File: src/rtl/ninjin_ddr_sched_pkg.sv
// Shared constants, scheduler state encoding and burst-length helper for the
// ninjin DDR command scheduler.
package ninjin_ddr_sched_pkg;

  localparam logic DDR_READ   = 1'b0;
  localparam logic DDR_WRITE  = 1'b1;
  localparam int   BWIDTH     = 32;                   // data bus width in bits
  localparam int   LSB        = $clog2(BWIDTH / 8);   // byte-address bits below a word
  localparam int   MEMSIZE    = 30;                   // word-address width
  localparam int   LWIDTH     = 9;                    // burst length field, holds 256
  localparam int   AWIDTH     = MEMSIZE + LSB;        // byte-address width
  localparam int   PAGE_BYTES = 4096;                 // AXI bursts may not cross this

  typedef enum logic [2:0] {
    S_IDLE,
    S_CALC,
    S_ISSUE,
    S_WAIT,
    S_DONE
  } sched_state_e;

  // Longest legal burst from the current position: limited by the words left,
  // the burst cap, and the words remaining before the next 4 KB page.
  function automatic logic [LWIDTH-1:0] burst_len(input logic [31:0] rem,
                                                 input logic [11:0] page_off,
                                                 input logic [31:0] burst_max);
    logic [31:0] bnd;
    logic [31:0] len;
    bnd = (32'(PAGE_BYTES) - {20'd0, page_off}) >> LSB;
    len = rem;
    if (len > burst_max) len = burst_max;
    if (len > bnd)       len = bnd;
    return LWIDTH'(len);
  endfunction

endpackage

File: src/rtl/ninjin_ddr_sched_rr_arbiter.sv
// Round-robin arbiter: grants the first valid requester after the last one
// granted; the pointer only moves when the parent accepts the grant.
module ninjin_rr_arbiter #(
  parameter int NREQ = 3,
  parameter int IW   = (NREQ > 1) ? $clog2(NREQ) : 1
) (
  input  logic            clk,
  input  logic            xrst,
  input  logic [NREQ-1:0] valid,
  input  logic            update,
  output logic [IW-1:0]   grant_idx,
  output logic            grant_valid
);

  logic [IW-1:0] ptr_q;
  logic [IW-1:0] ptr_d;
  int            j;

  // Circular search starting one past the pointer; the pointer itself is last.
  always_comb begin
    grant_valid = 1'b0;
    grant_idx   = '0;
    j           = 0;
    for (int i = 1; i <= NREQ; i++) begin
      j = (int'(ptr_q) + i) % NREQ;
      if (!grant_valid && valid[j]) begin
        grant_valid = 1'b1;
        grant_idx   = IW'(j);
      end
    end
    ptr_d = update ? grant_idx : ptr_q;
  end

  // Pointer register; reset to the last index so requester 0 wins first.
  always_ff @(posedge clk or negedge xrst) begin
    if (!xrst) ptr_q <= IW'(NREQ - 1);
    else       ptr_q <= ptr_d;
  end

endmodule

File: src/rtl/ninjin_ddr_sched.sv
// DDR command scheduler: arbitrates requesters, splits each transfer into
// bursts of at most BURST_MAX beats that never cross a 4 KB page, and issues
// them one at a time, waiting for the engine's completion pulse in between.
module ninjin_ddr_sched
  import ninjin_ddr_sched_pkg::*;
#(
  parameter int NREQ      = 3,
  parameter int BURST_MAX = 256,
  parameter int TWIDTH    = 20
) (
  input  logic                   clk,
  input  logic                   xrst,
  input  logic [NREQ-1:0]        req_valid,
  input  logic [NREQ-1:0]        req_mode,
  input  logic [NREQ*AWIDTH-1:0] req_base,
  input  logic [NREQ*TWIDTH-1:0] req_total,
  input  logic                   ddr_done,
  input  logic [3:0]             ddr_err,
  output logic [NREQ-1:0]        req_ack,
  output logic [NREQ-1:0]        req_done,
  output logic [NREQ-1:0]        req_err,
  output logic [3:0]             err_code,
  output logic                   busy,
  output logic                   ddr_req,
  output logic                   ddr_mode,
  output logic [AWIDTH-1:0]      ddr_base,
  output logic [LWIDTH-1:0]      ddr_len
);

  localparam int IW = (NREQ > 1) ? $clog2(NREQ) : 1;

  sched_state_e      state_q, state_d;
  logic [IW-1:0]     sel_q, sel_d;
  logic              mode_q, mode_d;
  logic [AWIDTH-1:0] addr_q, addr_d;
  logic [TWIDTH-1:0] rem_q, rem_d;
  logic              ddr_req_q, ddr_req_d;
  logic              ddr_mode_q, ddr_mode_d;
  logic [AWIDTH-1:0] ddr_base_q, ddr_base_d;
  logic [LWIDTH-1:0] ddr_len_q, ddr_len_d;
  logic [NREQ-1:0]   ack_q, ack_d;
  logic [NREQ-1:0]   done_q, done_d;
  logic [NREQ-1:0]   rerr_q, rerr_d;
  logic [3:0]        err_code_q, err_code_d;
  logic              busy_q, busy_d;

  logic [IW-1:0]     grant_idx;
  logic              grant_valid;
  logic              arb_update;
  logic [NREQ-1:0]   sel_oh;

  ninjin_rr_arbiter #(.NREQ(NREQ), .IW(IW)) u_arb (
    .clk         (clk),
    .xrst        (xrst),
    .valid       (req_valid),
    .update      (arb_update),
    .grant_idx   (grant_idx),
    .grant_valid (grant_valid)
  );

  assign sel_oh = NREQ'(1) << sel_q;

  // Next-state and registered-output logic of the burst sequencer.
  always_comb begin
    state_d    = state_q;
    sel_d      = sel_q;
    mode_d     = mode_q;
    addr_d     = addr_q;
    rem_d      = rem_q;
    ddr_req_d  = 1'b0;
    ddr_mode_d = ddr_mode_q;
    ddr_base_d = ddr_base_q;
    ddr_len_d  = ddr_len_q;
    ack_d      = '0;
    done_d     = '0;
    rerr_d     = '0;
    err_code_d = err_code_q;
    arb_update = 1'b0;

    case (state_q)
      S_IDLE: begin
        if (grant_valid) begin
          arb_update = 1'b1;
          sel_d      = grant_idx;
          mode_d     = req_mode[grant_idx];
          addr_d     = req_base[grant_idx*AWIDTH +: AWIDTH];
          rem_d      = req_total[grant_idx*TWIDTH +: TWIDTH];
          ack_d      = NREQ'(1) << grant_idx;
          err_code_d = '0;
          state_d    = S_CALC;
        end
      end
      S_CALC: begin
        // Only a zero-length request reaches here with nothing left to move.
        if (rem_q == '0) begin
          done_d  = sel_oh;
          state_d = S_DONE;
        end else begin
          ddr_base_d = addr_q;
          ddr_len_d  = burst_len(32'(rem_q), addr_q[11:0], 32'(BURST_MAX));
          ddr_mode_d = mode_q;
          ddr_req_d  = 1'b1;
          state_d    = S_ISSUE;
        end
      end
      S_ISSUE: begin
        // Address wraps silently at the top of the address space.
        addr_d  = addr_q + (AWIDTH'(ddr_len_q) << LSB);
        rem_d   = rem_q - TWIDTH'(ddr_len_q);
        state_d = S_WAIT;
      end
      S_WAIT: begin
        if (ddr_done) begin
          if (ddr_err != 4'd0) err_code_d = ddr_err;
          if (ddr_err[0]) begin
            done_d  = sel_oh;
            rerr_d  = sel_oh;
            state_d = S_DONE;
          end else if (rem_q == '0) begin
            done_d  = sel_oh;
            state_d = S_DONE;
          end else begin
            state_d = S_CALC;
          end
        end
      end
      S_DONE:  state_d = S_IDLE;
      default: state_d = S_IDLE;
    endcase

    busy_d = (state_d != S_IDLE);
  end

  // State and output registers; reset abandons any transfer in flight.
  always_ff @(posedge clk or negedge xrst) begin
    if (!xrst) begin
      state_q    <= S_IDLE;
      sel_q      <= '0;
      mode_q     <= 1'b0;
      addr_q     <= '0;
      rem_q      <= '0;
      ddr_req_q  <= 1'b0;
      ddr_mode_q <= 1'b0;
      ddr_base_q <= '0;
      ddr_len_q  <= '0;
      ack_q      <= '0;
      done_q     <= '0;
      rerr_q     <= '0;
      err_code_q <= '0;
      busy_q     <= 1'b0;
    end else begin
      state_q    <= state_d;
      sel_q      <= sel_d;
      mode_q     <= mode_d;
      addr_q     <= addr_d;
      rem_q      <= rem_d;
      ddr_req_q  <= ddr_req_d;
      ddr_mode_q <= ddr_mode_d;
      ddr_base_q <= ddr_base_d;
      ddr_len_q  <= ddr_len_d;
      ack_q      <= ack_d;
      done_q     <= done_d;
      rerr_q     <= rerr_d;
      err_code_q <= err_code_d;
      busy_q     <= busy_d;
    end
  end

  assign req_ack  = ack_q;
  assign req_done = done_q;
  assign req_err  = rerr_q;
  assign err_code = err_code_q;
  assign busy     = busy_q;
  assign ddr_req  = ddr_req_q;
  assign ddr_mode = ddr_mode_q;
  assign ddr_base = ddr_base_q;
  assign ddr_len  = ddr_len_q;

endmodule

File: config.mk
export PLATFORM = ihp-sg13g2
export DESIGN_NAME = ninjin_ddr_sched
export DESIGN_NICKNAME = d
export VERILOG_FILES = /design/src/rtl/ninjin_ddr_sched_pkg.sv /design/src/rtl/ninjin_ddr_sched_rr_arbiter.sv /design/src/rtl/ninjin_ddr_sched.sv
export SDC_FILE = /design/constraint.sdc
export NUM_CORES = 1
export LEC_CHECK = 0
export BUFFER_PORTS_ARGS = -buffer_cell sg13g2_buf_4
export CAP_MARGIN = 5
export CORE_ASPECT_RATIO = 0.7
export CORE_MARGIN = 25
export CORE_UTILIZATION = 55
export DETAILED_ROUTE_END_ITERATION = 8
export PLACE_DENSITY = 0.82
export SLEW_MARGIN = 25
export SYNTH_ARGS = -nofsm -noshare
export SYNTH_HDL_FRONTEND = slang
export SYNTH_SLANG_ARGS = --single-unit
export TNS_END_PERCENT = 20
File: constraint.sdc
create_clock -name clk -period 3.4 [get_ports clk]
set_clock_uncertainty 0.2 [all_clocks]
set_input_delay 0.17 -clock clk [delete_from_list [all_inputs] [get_ports clk]]
set_output_delay 0.17 -clock clk [all_outputs]
set_load 0.005 [all_outputs]
==> results.ini, run 1 <==
[sta]
finalSetupViolCount=0
max_freq_mhz=340
pins_over_their_fanout_limit=1
post-route-min-period_ns=2.94
max-slew-margin-rel_pct=82.0
drv_slew=0
final.period_utilization_pct=86.4
setup_tns_after_final_layout_ns=0
final_hold_viol_count=0
max_slew.worst_pin.slew_ns=0.451
post-route-worst-setup-slack_ns=0.462
rsz0062_at_grt=false

[finish]
num-nets-final=1571
instances_no_fill=1412
drive_gt1_share_pct=20.2
layout.core_utilization_pct=78.9
area_added_between_synthesis_and_finish_pct=41.0
diodes=0

[cts]
cts_max_level=5
cts_hold_bufs=99
tritoncts_clock_tree=done
resized_cells_post_cts=0
cts.sinks=116
clock_path_buffers=3
clock_latency_ns=0.37
cts_setup_buffers=0
clock_transition_at_the_registers_of_the_reported_paths_ns=0.02
tritoncts.num_buffers=49
clockRootBuffer=sg13g2_buf_8

[routing]
antenna_left=0
route.detailed.wl_per_inst_um=33.1
drt_iter0_drc=899
routed-wl-metal4_um=2390
vias_per_cell=6.56
via_count=9266
metal3WireLength_um=21200
drc_errors=0
drt-total-wl_um=46700
detail_route.first_pass.iterations=6
drt-metal2-wl_um=23000

[pwr]
irDropWorstVdd_uv=9650
report.power.total_mw=8.87
p_leak_nw=567
power.density_mw_per_mm2=421

[critical_path]
crit-reg2reg-capture=addr_q[27]
worst-setup-path-type=flip-flop to flip-flop
timing.critical_path.to_type=flip-flop
start_kind=flip-flop
path_max_fanout=8
r2r_setup_slack_ns=0.46
r2r_cells=10
crit-reg2reg-launch=state_q[0]
critical_path_arrival_ns=2.99
worst_ep_required_time_ns=3.46

[yosys]
yosysSeqAreaShare_pct=38.0
yosys.cell_types.count=39
synth_ff_type=sg13g2_dfrbpq_1
ys_ff_latch=116
postSynthAreaPerCell_um2=14.6
synth.yosys.warnings=1
mappedNetlistArea_mm2=0.0150
syn-num-nets=1194
synthCells=1025

[run_status]
violations=max-fanout violations
run_status=complete, but fails checks

[floorplan]
floorplan.die_area_mm2=0.0464
fp.dieH_um=188
core-area_mm2=0.0267
die_width_um=247
starting_density_pct=56.0
tapcell.inserted=0
num_rows=36
boundaryPins=226

[worst_hold_path]
worstHoldPathCells=5
min_to=rem_q[1]
hold_start=req_total[1]
timing.hold.worst.class=primary input to flip-flop

[job]
drv_cap=0

[place]
post-place-cells=1251
placer_congestion_estimate=0.596
dp.final_hpwl_um=33500
detailedPlace.worstSlack_ns=0.869
port_buffers=225

[grt]
antenna_found_initial=0
gr-total-overflow=0
grt_pass1_wl_um=70000
largest_net_degree_at_the_start_of_global_routing=17
grt_pass1_vias=9319
groute.usage.overall_pct=13.0

-- per-stage QoR --
| stage | cell area, µm² | hold WS [ns] |
|---|---|---|
| 2_1_floorplan | 15000 | 0.0670 |
| 3_3_place_gp | 17900 | 0.0745 |
| 3_5_place_dp | 17900 | 0.0783 |
| 4_1_cts | 21100 | 0.00186 |
| 5_1_grt | 21100 | 0.00465 |
| 6_report | 21100 | 0.0228 |
-- routing by layer --
metal	track usage (%)	share of wire, %
Metal3	21.3	45
Metal5	0	0.079
Metal2	31.3	49
Metal4	0.554	5.1
-- state kept, by name, summed over array words and instances, names as in the netlist --
signal / flops
ddr_req: 1
sel_q: 2
ddr_base: 32
req_ack: 3
busy: 1
err_code: 4
rem_q: 20
req_done: 3
ddr_len: 9
addr_q: 32
req_err: 3
u_arb.ptr_q: 1
ddr_mode: 1
state_q: 3
mode_q: 1
-- worst max path at each step --
| stage | to | startpoint | slack [ns] |
|---|---|---|---|
| global placement | ddr_base[12] | rem_q[10] | 0.99 |
| detailed placement | ddr_base[15] | rem_q[10] | 0.87 |
| finish | addr_q[27] | state_q[0] | 0.46 |
| floorplan | ddr_len[0] | addr_q[1] | 1.51 |
| global route | addr_q[16] | sel_q[0] | 0.31 |
| CTS | addr_q[17] | sel_q[0] | 0.52 |
-- cell usage after synthesis, types with 9 or more instances --
| cell type | count | area [µm²] |
|---|---|---|
| sg13g2_or2_1 | 10 | 90.7 |
| sg13g2_buf_1 | 47 | 341 |
| sg13g2_a21oi_1 | 57 | 517 |
| sg13g2_a22oi_1 | 11 | 119 |
| sg13g2_or4_1 | 9 | 131 |
| sg13g2_a21o_1 | 18 | 229 |
| sg13g2_o21ai_1 | 122 | 1110 |
| sg13g2_nand4_1 | 18 | 196 |
| sg13g2_a221oi_1 | 36 | 523 |
| sg13g2_nand3_1 | 38 | 345 |
| sg13g2_and3_1 | 10 | 127 |
| sg13g2_nand2b_1 | 26 | 236 |
| sg13g2_xnor2_1 | 14 | 203 |
| sg13g2_nor2b_1 | 20 | 181 |
| sg13g2_nor2_1 | 109 | 791 |
| sg13g2_nor3_1 | 31 | 281 |
| sg13g2_buf_2 | 23 | 209 |
| sg13g2_nor4_1 | 20 | 218 |
| sg13g2_nand2_1 | 84 | 610 |
| sg13g2_inv_1 | 44 | 240 |
| sg13g2_dfrbpq_1 | 116 | 5680 |
| sg13g2_mux2_1 | 74 | 1340 |
| sg13g2_and2_1 | 27 | 245 |
| sg13g2_buf_4 | 20 | 290 |
-- worst max-delay path, cell delays in order, from the launching register on --
cell	delay, ns
sg13g2_dfrbpq_1	0.23
sg13g2_nor3_1	0.31
sg13g2_o21ai_1	0.35
sg13g2_nand2_1	0.24
sg13g2_buf_1	0.25
sg13g2_buf_1	0.22
sg13g2_nand2_1	0.09
sg13g2_a221oi_1	0.11
sg13g2_dlygate4sd3_1	0.42
sg13g2_nor2_1	0.04
sg13g2_dlygate4sd3_1	0.38
-- power breakdown --
group	internal, mW	switching [mW]
registers	2.74	0.434
logic	1.71	1.99
clock network	1.40	0.586
total	5.86	3.01
-- cells by family after synthesis --
kind of cell / count (synthesis) / synth area share, %
AND/OR/NAND/NOR: 429 / 25.7
multiplexers: 75 / 9.11
buffers and inverters: 142 / 8.69
flip-flops: 116 / 38.0
AO/OA/AOI/OAI: 245 / 16.8
XOR/XNOR: 18 / 1.75
-- cell type report --
class                   count  area (µm²)
flip-flops and latches    116        5680
fillers                  1030        5630
inverters                  45         250
repair buffers            423        5610
clock buffers              49        1500
clock inverters            12        65.3
multi-input cells         767        7970
-- placed cells by master (no fill, tap or decap), types with 18 or more instances in the layout --
| master | instances |
|---|---|
| sg13g2_a21o_1 | 18 |
| sg13g2_a21oi_1 | 57 |
| sg13g2_a221oi_1 | 36 |
| sg13g2_and2_1 | 27 |
| sg13g2_buf_1 | 98 |
| sg13g2_buf_4 | 225 |
| sg13g2_buf_8 | 33 |
| sg13g2_dfrbpq_1 | 116 |
| sg13g2_dlygate4sd3_1 | 100 |
| sg13g2_inv_1 | 56 |
| sg13g2_mux2_1 | 74 |
| sg13g2_nand2_1 | 84 |
| sg13g2_nand2b_1 | 26 |
| sg13g2_nand3_1 | 38 |
| sg13g2_nand4_1 | 18 |
| sg13g2_nor2_1 | 109 |
| sg13g2_nor2b_1 | 20 |
| sg13g2_nor3_1 | 31 |
| sg13g2_nor4_1 | 20 |
| sg13g2_o21ai_1 | 122 |
No activity file was read; power rests on OpenSTA's default activity.
==> run 2: changes to the inputs <==
--- a/config.mk
+++ b/config.mk
@@ -7,11 +7,13 @@
 export LEC_CHECK = 0
 export BUFFER_PORTS_ARGS = -buffer_cell sg13g2_buf_4
 export CAP_MARGIN = 5
+export CELL_PAD_IN_SITES_DETAIL_PLACEMENT = 0
+export CELL_PAD_IN_SITES_GLOBAL_PLACEMENT = 1
 export CORE_ASPECT_RATIO = 0.7
 export CORE_MARGIN = 25
-export CORE_UTILIZATION = 55
+export CORE_UTILIZATION = 46
 export DETAILED_ROUTE_END_ITERATION = 8
-export PLACE_DENSITY = 0.82
+export PLACE_DENSITY_LB_ADDON = 0.1
 export SLEW_MARGIN = 25
 export SYNTH_ARGS = -nofsm -noshare
 export SYNTH_HDL_FRONTEND = slang
==> results.ini, run 2 (same netlist as run 1, synthesis figures left out) <==
[run_status]
run_status=complete, but fails checks
violations=max-fanout violations

[pwr]
report.power.total_mw=8.81  ; -0.71%
irDropWorstVdd_uv=6390  ; -34%
p_leak_nw=851  ; +50%
power.density_mw_per_mm2=418  ; -0.60%

[cts]
clock_transition_at_the_registers_of_the_reported_paths_ns=0.02  ; about the same
clock_latency_ns=0.37  ; about the same
resized_cells_post_cts=0  ; unchanged
clockRootBuffer=sg13g2_buf_8
tritoncts.num_buffers=49  ; unchanged
cts.sinks=116  ; unchanged
clock_path_buffers=3  ; unchanged
tritoncts_clock_tree=done
cts_max_level=5  ; unchanged

[routing]
vias_per_cell=6.25  ; -4.7%
drt_iter0_drc=438  ; -51%
drc_errors=0  ; unchanged
drt-total-wl_um=45200  ; -3.2%
antenna_left=0  ; unchanged
route.detailed.wl_per_inst_um=32.1  ; -3.0%
via_count=8814  ; -4.9%
detail_route.first_pass.iterations=5  ; -1

[finish]
final_common_cell=sg13g2_buf_4
mostFrequentLayoutCells=sg13g2_buf_4, sg13g2_o21ai_1, sg13g2_dfrbpq_1
drive_gt1_share_pct=20.3  ; +0.10 points
area_added_between_synthesis_and_finish_pct=40.8
num-nets-final=1569  ; -0.13%
instances_no_fill=1410  ; -0.14%
diodes=0  ; unchanged
layout.core_utilization_pct=66.4  ; -12 points

[grt]
grt_pass1_vias=9308  ; -0.12%
largest_net_degree_at_the_start_of_global_routing=17  ; unchanged
grt_pass1_wl_um=67200  ; -4.0%
gr-total-overflow=0  ; unchanged
antenna_found_initial=0  ; unchanged
groute.usage.overall_pct=11.1  ; -1.9 points

[critical_path]
path_max_fanout=8  ; unchanged
critical_path_arrival_ns=3.18  ; +0.19 ns
start_kind=flip-flop
worst-setup-path-type=flip-flop to flip-flop
crit-reg2reg-capture=addr_q[24]
r2r_setup_slack_ns=0.27  ; -0.19 ns
crit-reg2reg-launch=sel_q[0]
cp-startpoint=sel_q[0]
worst_ep_required_time_ns=3.44  ; -0.02 ns
r2r_cells=12  ; +2
timing.critical_path.to_type=flip-flop

[sta]
rsz0062_at_grt=false
final.period_utilization_pct=92.1  ; +5.7 points
drv_slew=0  ; unchanged
max_slew.worst_pin.slew_ns=0.499  ; +0.0476 ns
final_hold_viol_count=0  ; unchanged
max-slew-margin-rel_pct=80.1  ; -1.9 points
finalSetupViolCount=0  ; unchanged
setup_tns_after_final_layout_ns=0  ; unchanged
max_freq_mhz=319  ; -6.2%
pins_over_their_fanout_limit=1  ; unchanged
post-route-min-period_ns=3.13  ; +0.194 ns

[place]
placer_congestion_estimate=0.601  ; +0.74%
dp.final_hpwl_um=35400  ; +5.6%
port_buffers=225  ; unchanged
post-place-cells=1251  ; unchanged

[floorplan]
fp.dieH_um=201  ; +6.9%
boundaryPins=226  ; unchanged
core-area_mm2=0.0317  ; +19%
floorplan.die_area_mm2=0.0533  ; +15%
die_width_um=265  ; +7.5%
starting_density_pct=47.2  ; -8.8 points
num_rows=39  ; +8.3%
tapcell.inserted=0  ; unchanged

[worst_hold_path]
worstHoldPathCells=5  ; unchanged
min_to=rem_q[17]
hold_start=req_total[57]
timing.hold.worst.class=primary input to flip-flop

[job]
drv_cap=0  ; unchanged

-- run 2: cell types whose count changed in the layout (fill, tap and decap cells not counted), sizes merged --
cell         change
dlygate4sd3      -2
-- run 2: power breakdown --
group	total [mW]	internal (mW)	switching [mW]
Sequential	3.14	2.74	0.401
Combinational	3.67	1.71	1.95
Clock	2.00	1.40	0.592
Total	8.81	5.86	2.95
-- run 2: repair_timing --
item | 4_1_cts | 5_1_grt
hold buffers | 98 | 0
endpoints found under the hold margin | 70 | 0
setup buffers | 0 | 0
-- run 2: cell type report --
cell class | instances | area [µm²]
clock inverter | 12 | 65.3
fill | 1571 | 10600
clock buffer | 49 | 1500
multi-input combinational | 767 | 7970
inverter | 45 | 250
sequential | 116 | 5680
timing repair buffer | 421 | 5580
-- run 2: metal layers --
| metal | wire length [µm] | track usage, % | vias to the layer above |
|---|---|---|---|
| Metal1 | - | - | 4450 |
| Metal2 | 21900 | 24.8 | 4190 |
| Metal3 | 22400 | 19.9 | 172 |
| Metal4 | 905 | 0.0495 | 2 |
| Metal5 | 20 | 0 | - |
-- run 2: worst max path at each step --
stage | to | slack (ns) | cells after the start
2_1_floorplan | ddr_len[0] | 1.51 | 9
3_3_place_gp | addr_q[17] | 1.05 | 10
3_5_place_dp | addr_q[17] | 1.00 | 10
4_1_cts | addr_q[24] | 0.33 | 12
5_1_grt | addr_q[24] | 0.08 | 12
6_report | addr_q[24] | 0.27 | 12
-- run 2: critical path: stages (launching register included) --
cell	delay [ns]
sg13g2_dfrbpq_1	0.27
sg13g2_nor2b_1	0.08
sg13g2_o21ai_1	0.26
sg13g2_nand2_1	0.27
sg13g2_buf_1	0.22
sg13g2_buf_1	0.18
sg13g2_o21ai_1	0.12
sg13g2_a21oi_1	0.08
sg13g2_dlygate4sd3_1	0.42
sg13g2_nand2b_1	0.05
sg13g2_dlygate4sd3_1	0.37
sg13g2_a221oi_1	0.08
sg13g2_dlygate4sd3_1	0.41
-- run 2: metrics by stage --
stage                     worst slack, ns  cell area (µm²)  hold WS (ns)
after floorplan                      1.51            15000        0.0670
after global placement               1.05            17900        0.0754
after detailed placement             1.00            17900        0.0787
after CTS                           0.329            21100       0.00643
after global routing               0.0817            21100       0.00114
final                               0.268            21100        0.0130
==> run 3: changes to the inputs <==
--- a/config.mk
+++ b/config.mk
@@ -9,7 +9,7 @@
 export CAP_MARGIN = 5
 export CELL_PAD_IN_SITES_DETAIL_PLACEMENT = 0
 export CELL_PAD_IN_SITES_GLOBAL_PLACEMENT = 1
-export CORE_ASPECT_RATIO = 0.7
+export CORE_ASPECT_RATIO = 0.5
 export CORE_MARGIN = 25
 export CORE_UTILIZATION = 46
 export DETAILED_ROUTE_END_ITERATION = 8
==> results.ini, run 3 (same netlist as run 1, synthesis figures left out) <==
[run_status]
run_status=complete, but fails checks
violations=max-fanout violations

[critical_path]
path_max_fanout=8  ; unchanged
crit_chain=nor2b_1, o21ai_1, nand2_1, buf_1, buf_1, o21ai_1, a21oi_1, dlygate4sd3_1, nand2b_1, dlygate4sd3_1, a221oi_1, dlygate4sd3_1
worst-setup-path-type=flip-flop to flip-flop
critical_path_arrival_ns=3.22  ; +0.04 ns
critical_path.slowest_cell=sg13g2_dlygate4sd3_1
path_common_cell=sg13g2_dlygate4sd3_1
worstPathBufferInverterCount=5  ; unchanged
start_kind=flip-flop
worst_ep_required_time_ns=3.45  ; about the same
slowest_stage_delay_on_critical_path_ns=0.41  ; about the same
critical-path-top-delay-family=buffers and inverters
timing.critical_path.to_type=flip-flop

[cts]
cts_hold_bufs=100  ; +2.0%
clockRootBuffer=sg13g2_buf_8
cts_setup_buffers=0  ; unchanged
tritoncts.num_buffers=49  ; unchanged
resized_cells_post_cts=0  ; unchanged
cts_max_level=5  ; unchanged
cts.sinks=116  ; unchanged
clock_latency_ns=0.37  ; about the same
clock_transition_at_the_registers_of_the_reported_paths_ns=0.02  ; about the same
tritoncts_clock_tree=done
clock_path_buffers=3  ; unchanged

[pwr]
power.share.clock_pct=22.6  ; about the same
power.sequential.fraction_pct=35.9  ; +0.2 points
power.density_mw_per_mm2=416  ; -0.60%
share_of_total_power_in_combinational_logic_pct=41.5  ; about the same
report.power.total_mw=8.76  ; -0.51%
intPower_mw=5.86  ; about the same
irDropWorstVdd_uv=5800  ; -9.3%
swShare_pct=33.1  ; -0.37 points
switchingPower_mw=2.90  ; -1.6%
p_leak_nw=851  ; about the same

[grt]
grt_pass1_vias=9037  ; -2.9%
gr-total-overflow=0  ; unchanged
grt_pass1_wl_um=66100  ; -1.6%
groute.usage.overall_pct=10.5  ; -0.52 points
largest_net_degree_at_the_start_of_global_routing=17  ; unchanged
antenna_found_initial=0  ; unchanged

[finish]
diodes=0  ; unchanged
area_added_between_synthesis_and_finish_pct=41.0  ; about the same
fillers=1577  ; +0.38%
instances_no_fill=1411  ; +0.071%
final_common_cell=sg13g2_buf_4
mostFrequentLayoutCells=sg13g2_buf_4, sg13g2_o21ai_1, sg13g2_dfrbpq_1
finalInstanceArea_mm2=0.0211  ; about the same
drive_gt1_share_pct=20.2  ; -0.085 points
num-nets-final=1570  ; +0.064%
layout.core_utilization_pct=66.4  ; about the same

[routing]
vias_per_cell=6.30  ; +0.86%
via_count=8896  ; +0.93%
route.detailed.wl_per_inst_um=30.9  ; -3.5%
drc_errors=0  ; unchanged
antenna_left=0  ; unchanged
detail_route.first_pass.iterations=5  ; unchanged
drt-total-wl_um=43700  ; -3.4%
drt_iter0_drc=556  ; +27%

[floorplan]
die_width_um=305  ; +15%
core-area_mm2=0.0317  ; +0.10%
floorplan.die_area_mm2=0.0541  ; +1.5%
boundaryPins=226  ; unchanged
tapcell.inserted=0  ; unchanged
num_rows=33  ; -15%
fp.dieH_um=177  ; -12%
starting_density_pct=47.1  ; -0.049 points

[sta]
pins_over_their_fanout_limit=1  ; unchanged
max-slew-margin-rel_pct=78.9  ; -1.2 points
rsz0062_at_grt=false
drv_slew=0  ; unchanged
setup_tns_after_final_layout_ns=0  ; unchanged
finalSetupViolCount=0  ; unchanged
final_hold_viol_count=0  ; unchanged
post-route-min-period_ns=3.17  ; +0.0422 ns
max_freq_mhz=315  ; -1.3%
max_slew.worst_pin.slew_ns=0.529  ; +0.0302 ns
final.period_utilization_pct=93.4  ; +1.2 points

[place]
post-place-cells=1250  ; -0.080%
placedInstanceArea_mm2=0.0179  ; about the same
placer_congestion_estimate=0.525  ; -13%
dp.final_hpwl_um=34400  ; -3.0%
port_buffers=225  ; unchanged

[job]
drv_cap=0  ; unchanged

[worst_hold_path]
timing.hold.worst.class=primary input to flip-flop

-- run 3: area by class of cell --
cell class                      count  area, µm²  share of cell area [%]
Multi-Input combinational cell    767       7970                    37.8
Clock inverter                     12       65.3                   0.310
Sequential cell                   116       5680                    27.0
Clock buffer                       49       1500                    7.14
Timing Repair Buffer              422       5600                    26.6
Inverter                           45        250                    1.19
-- run 3: metrics by stage --
stage | setup slack (ns) | hold WS [ns]
floorplan | 1.51 | 0.0670
global placement | 1.02 | 0.0771
detailed placement | 0.897 | 0.0805
CTS | 0.304 | 0.00153
global route | 0.0640 | 0.00919
finish | 0.226 | 0.0171
-- run 3: power by group through the flow --
stage | combinational [mW] | clock (mW) | sequential [mW]
global route | 4.01 | 2.08 | 3.21
CTS | 3.60 | 1.99 | 3.14
floorplan | 2.47 | 0 | 2.94
detailed placement | 3.32 | 0 | 3.15
finish | 3.63 | 1.98 | 3.15
global placement | 3.27 | 0 | 3.14
-- run 3: tightest hold or removal path: cells and delay by family --
kind            cells  cell delay (ns)
buf+inv             1             0.06
compound gates      4             0.33
-- run 3: final timing paths --
kind	start	end	slack [ns]	cells after the start
min in group asynchronous	xrst	addr_q[9]	0.33	3
worst max register to register	sel_q[0]	addr_q[17]	0.23	12
worst max-delay path	sel_q[0]	addr_q[17]	0.23	12
worst min register to register	ddr_base[8]	ddr_base[8]	0.08	2
max in group asynchronous	xrst	addr_q[14]	1.92	6
worst min-delay path	req_total[37]	rem_q[17]	0.02	5
-- run 3: metal layers --
metal | global-route usage [%] | wire, µm
Metal2 | 27.9 | 24600
Metal3 | 15.7 | 17700
Metal4 | 0.00806 | 1350
Metal5 | 0.0377 | 68
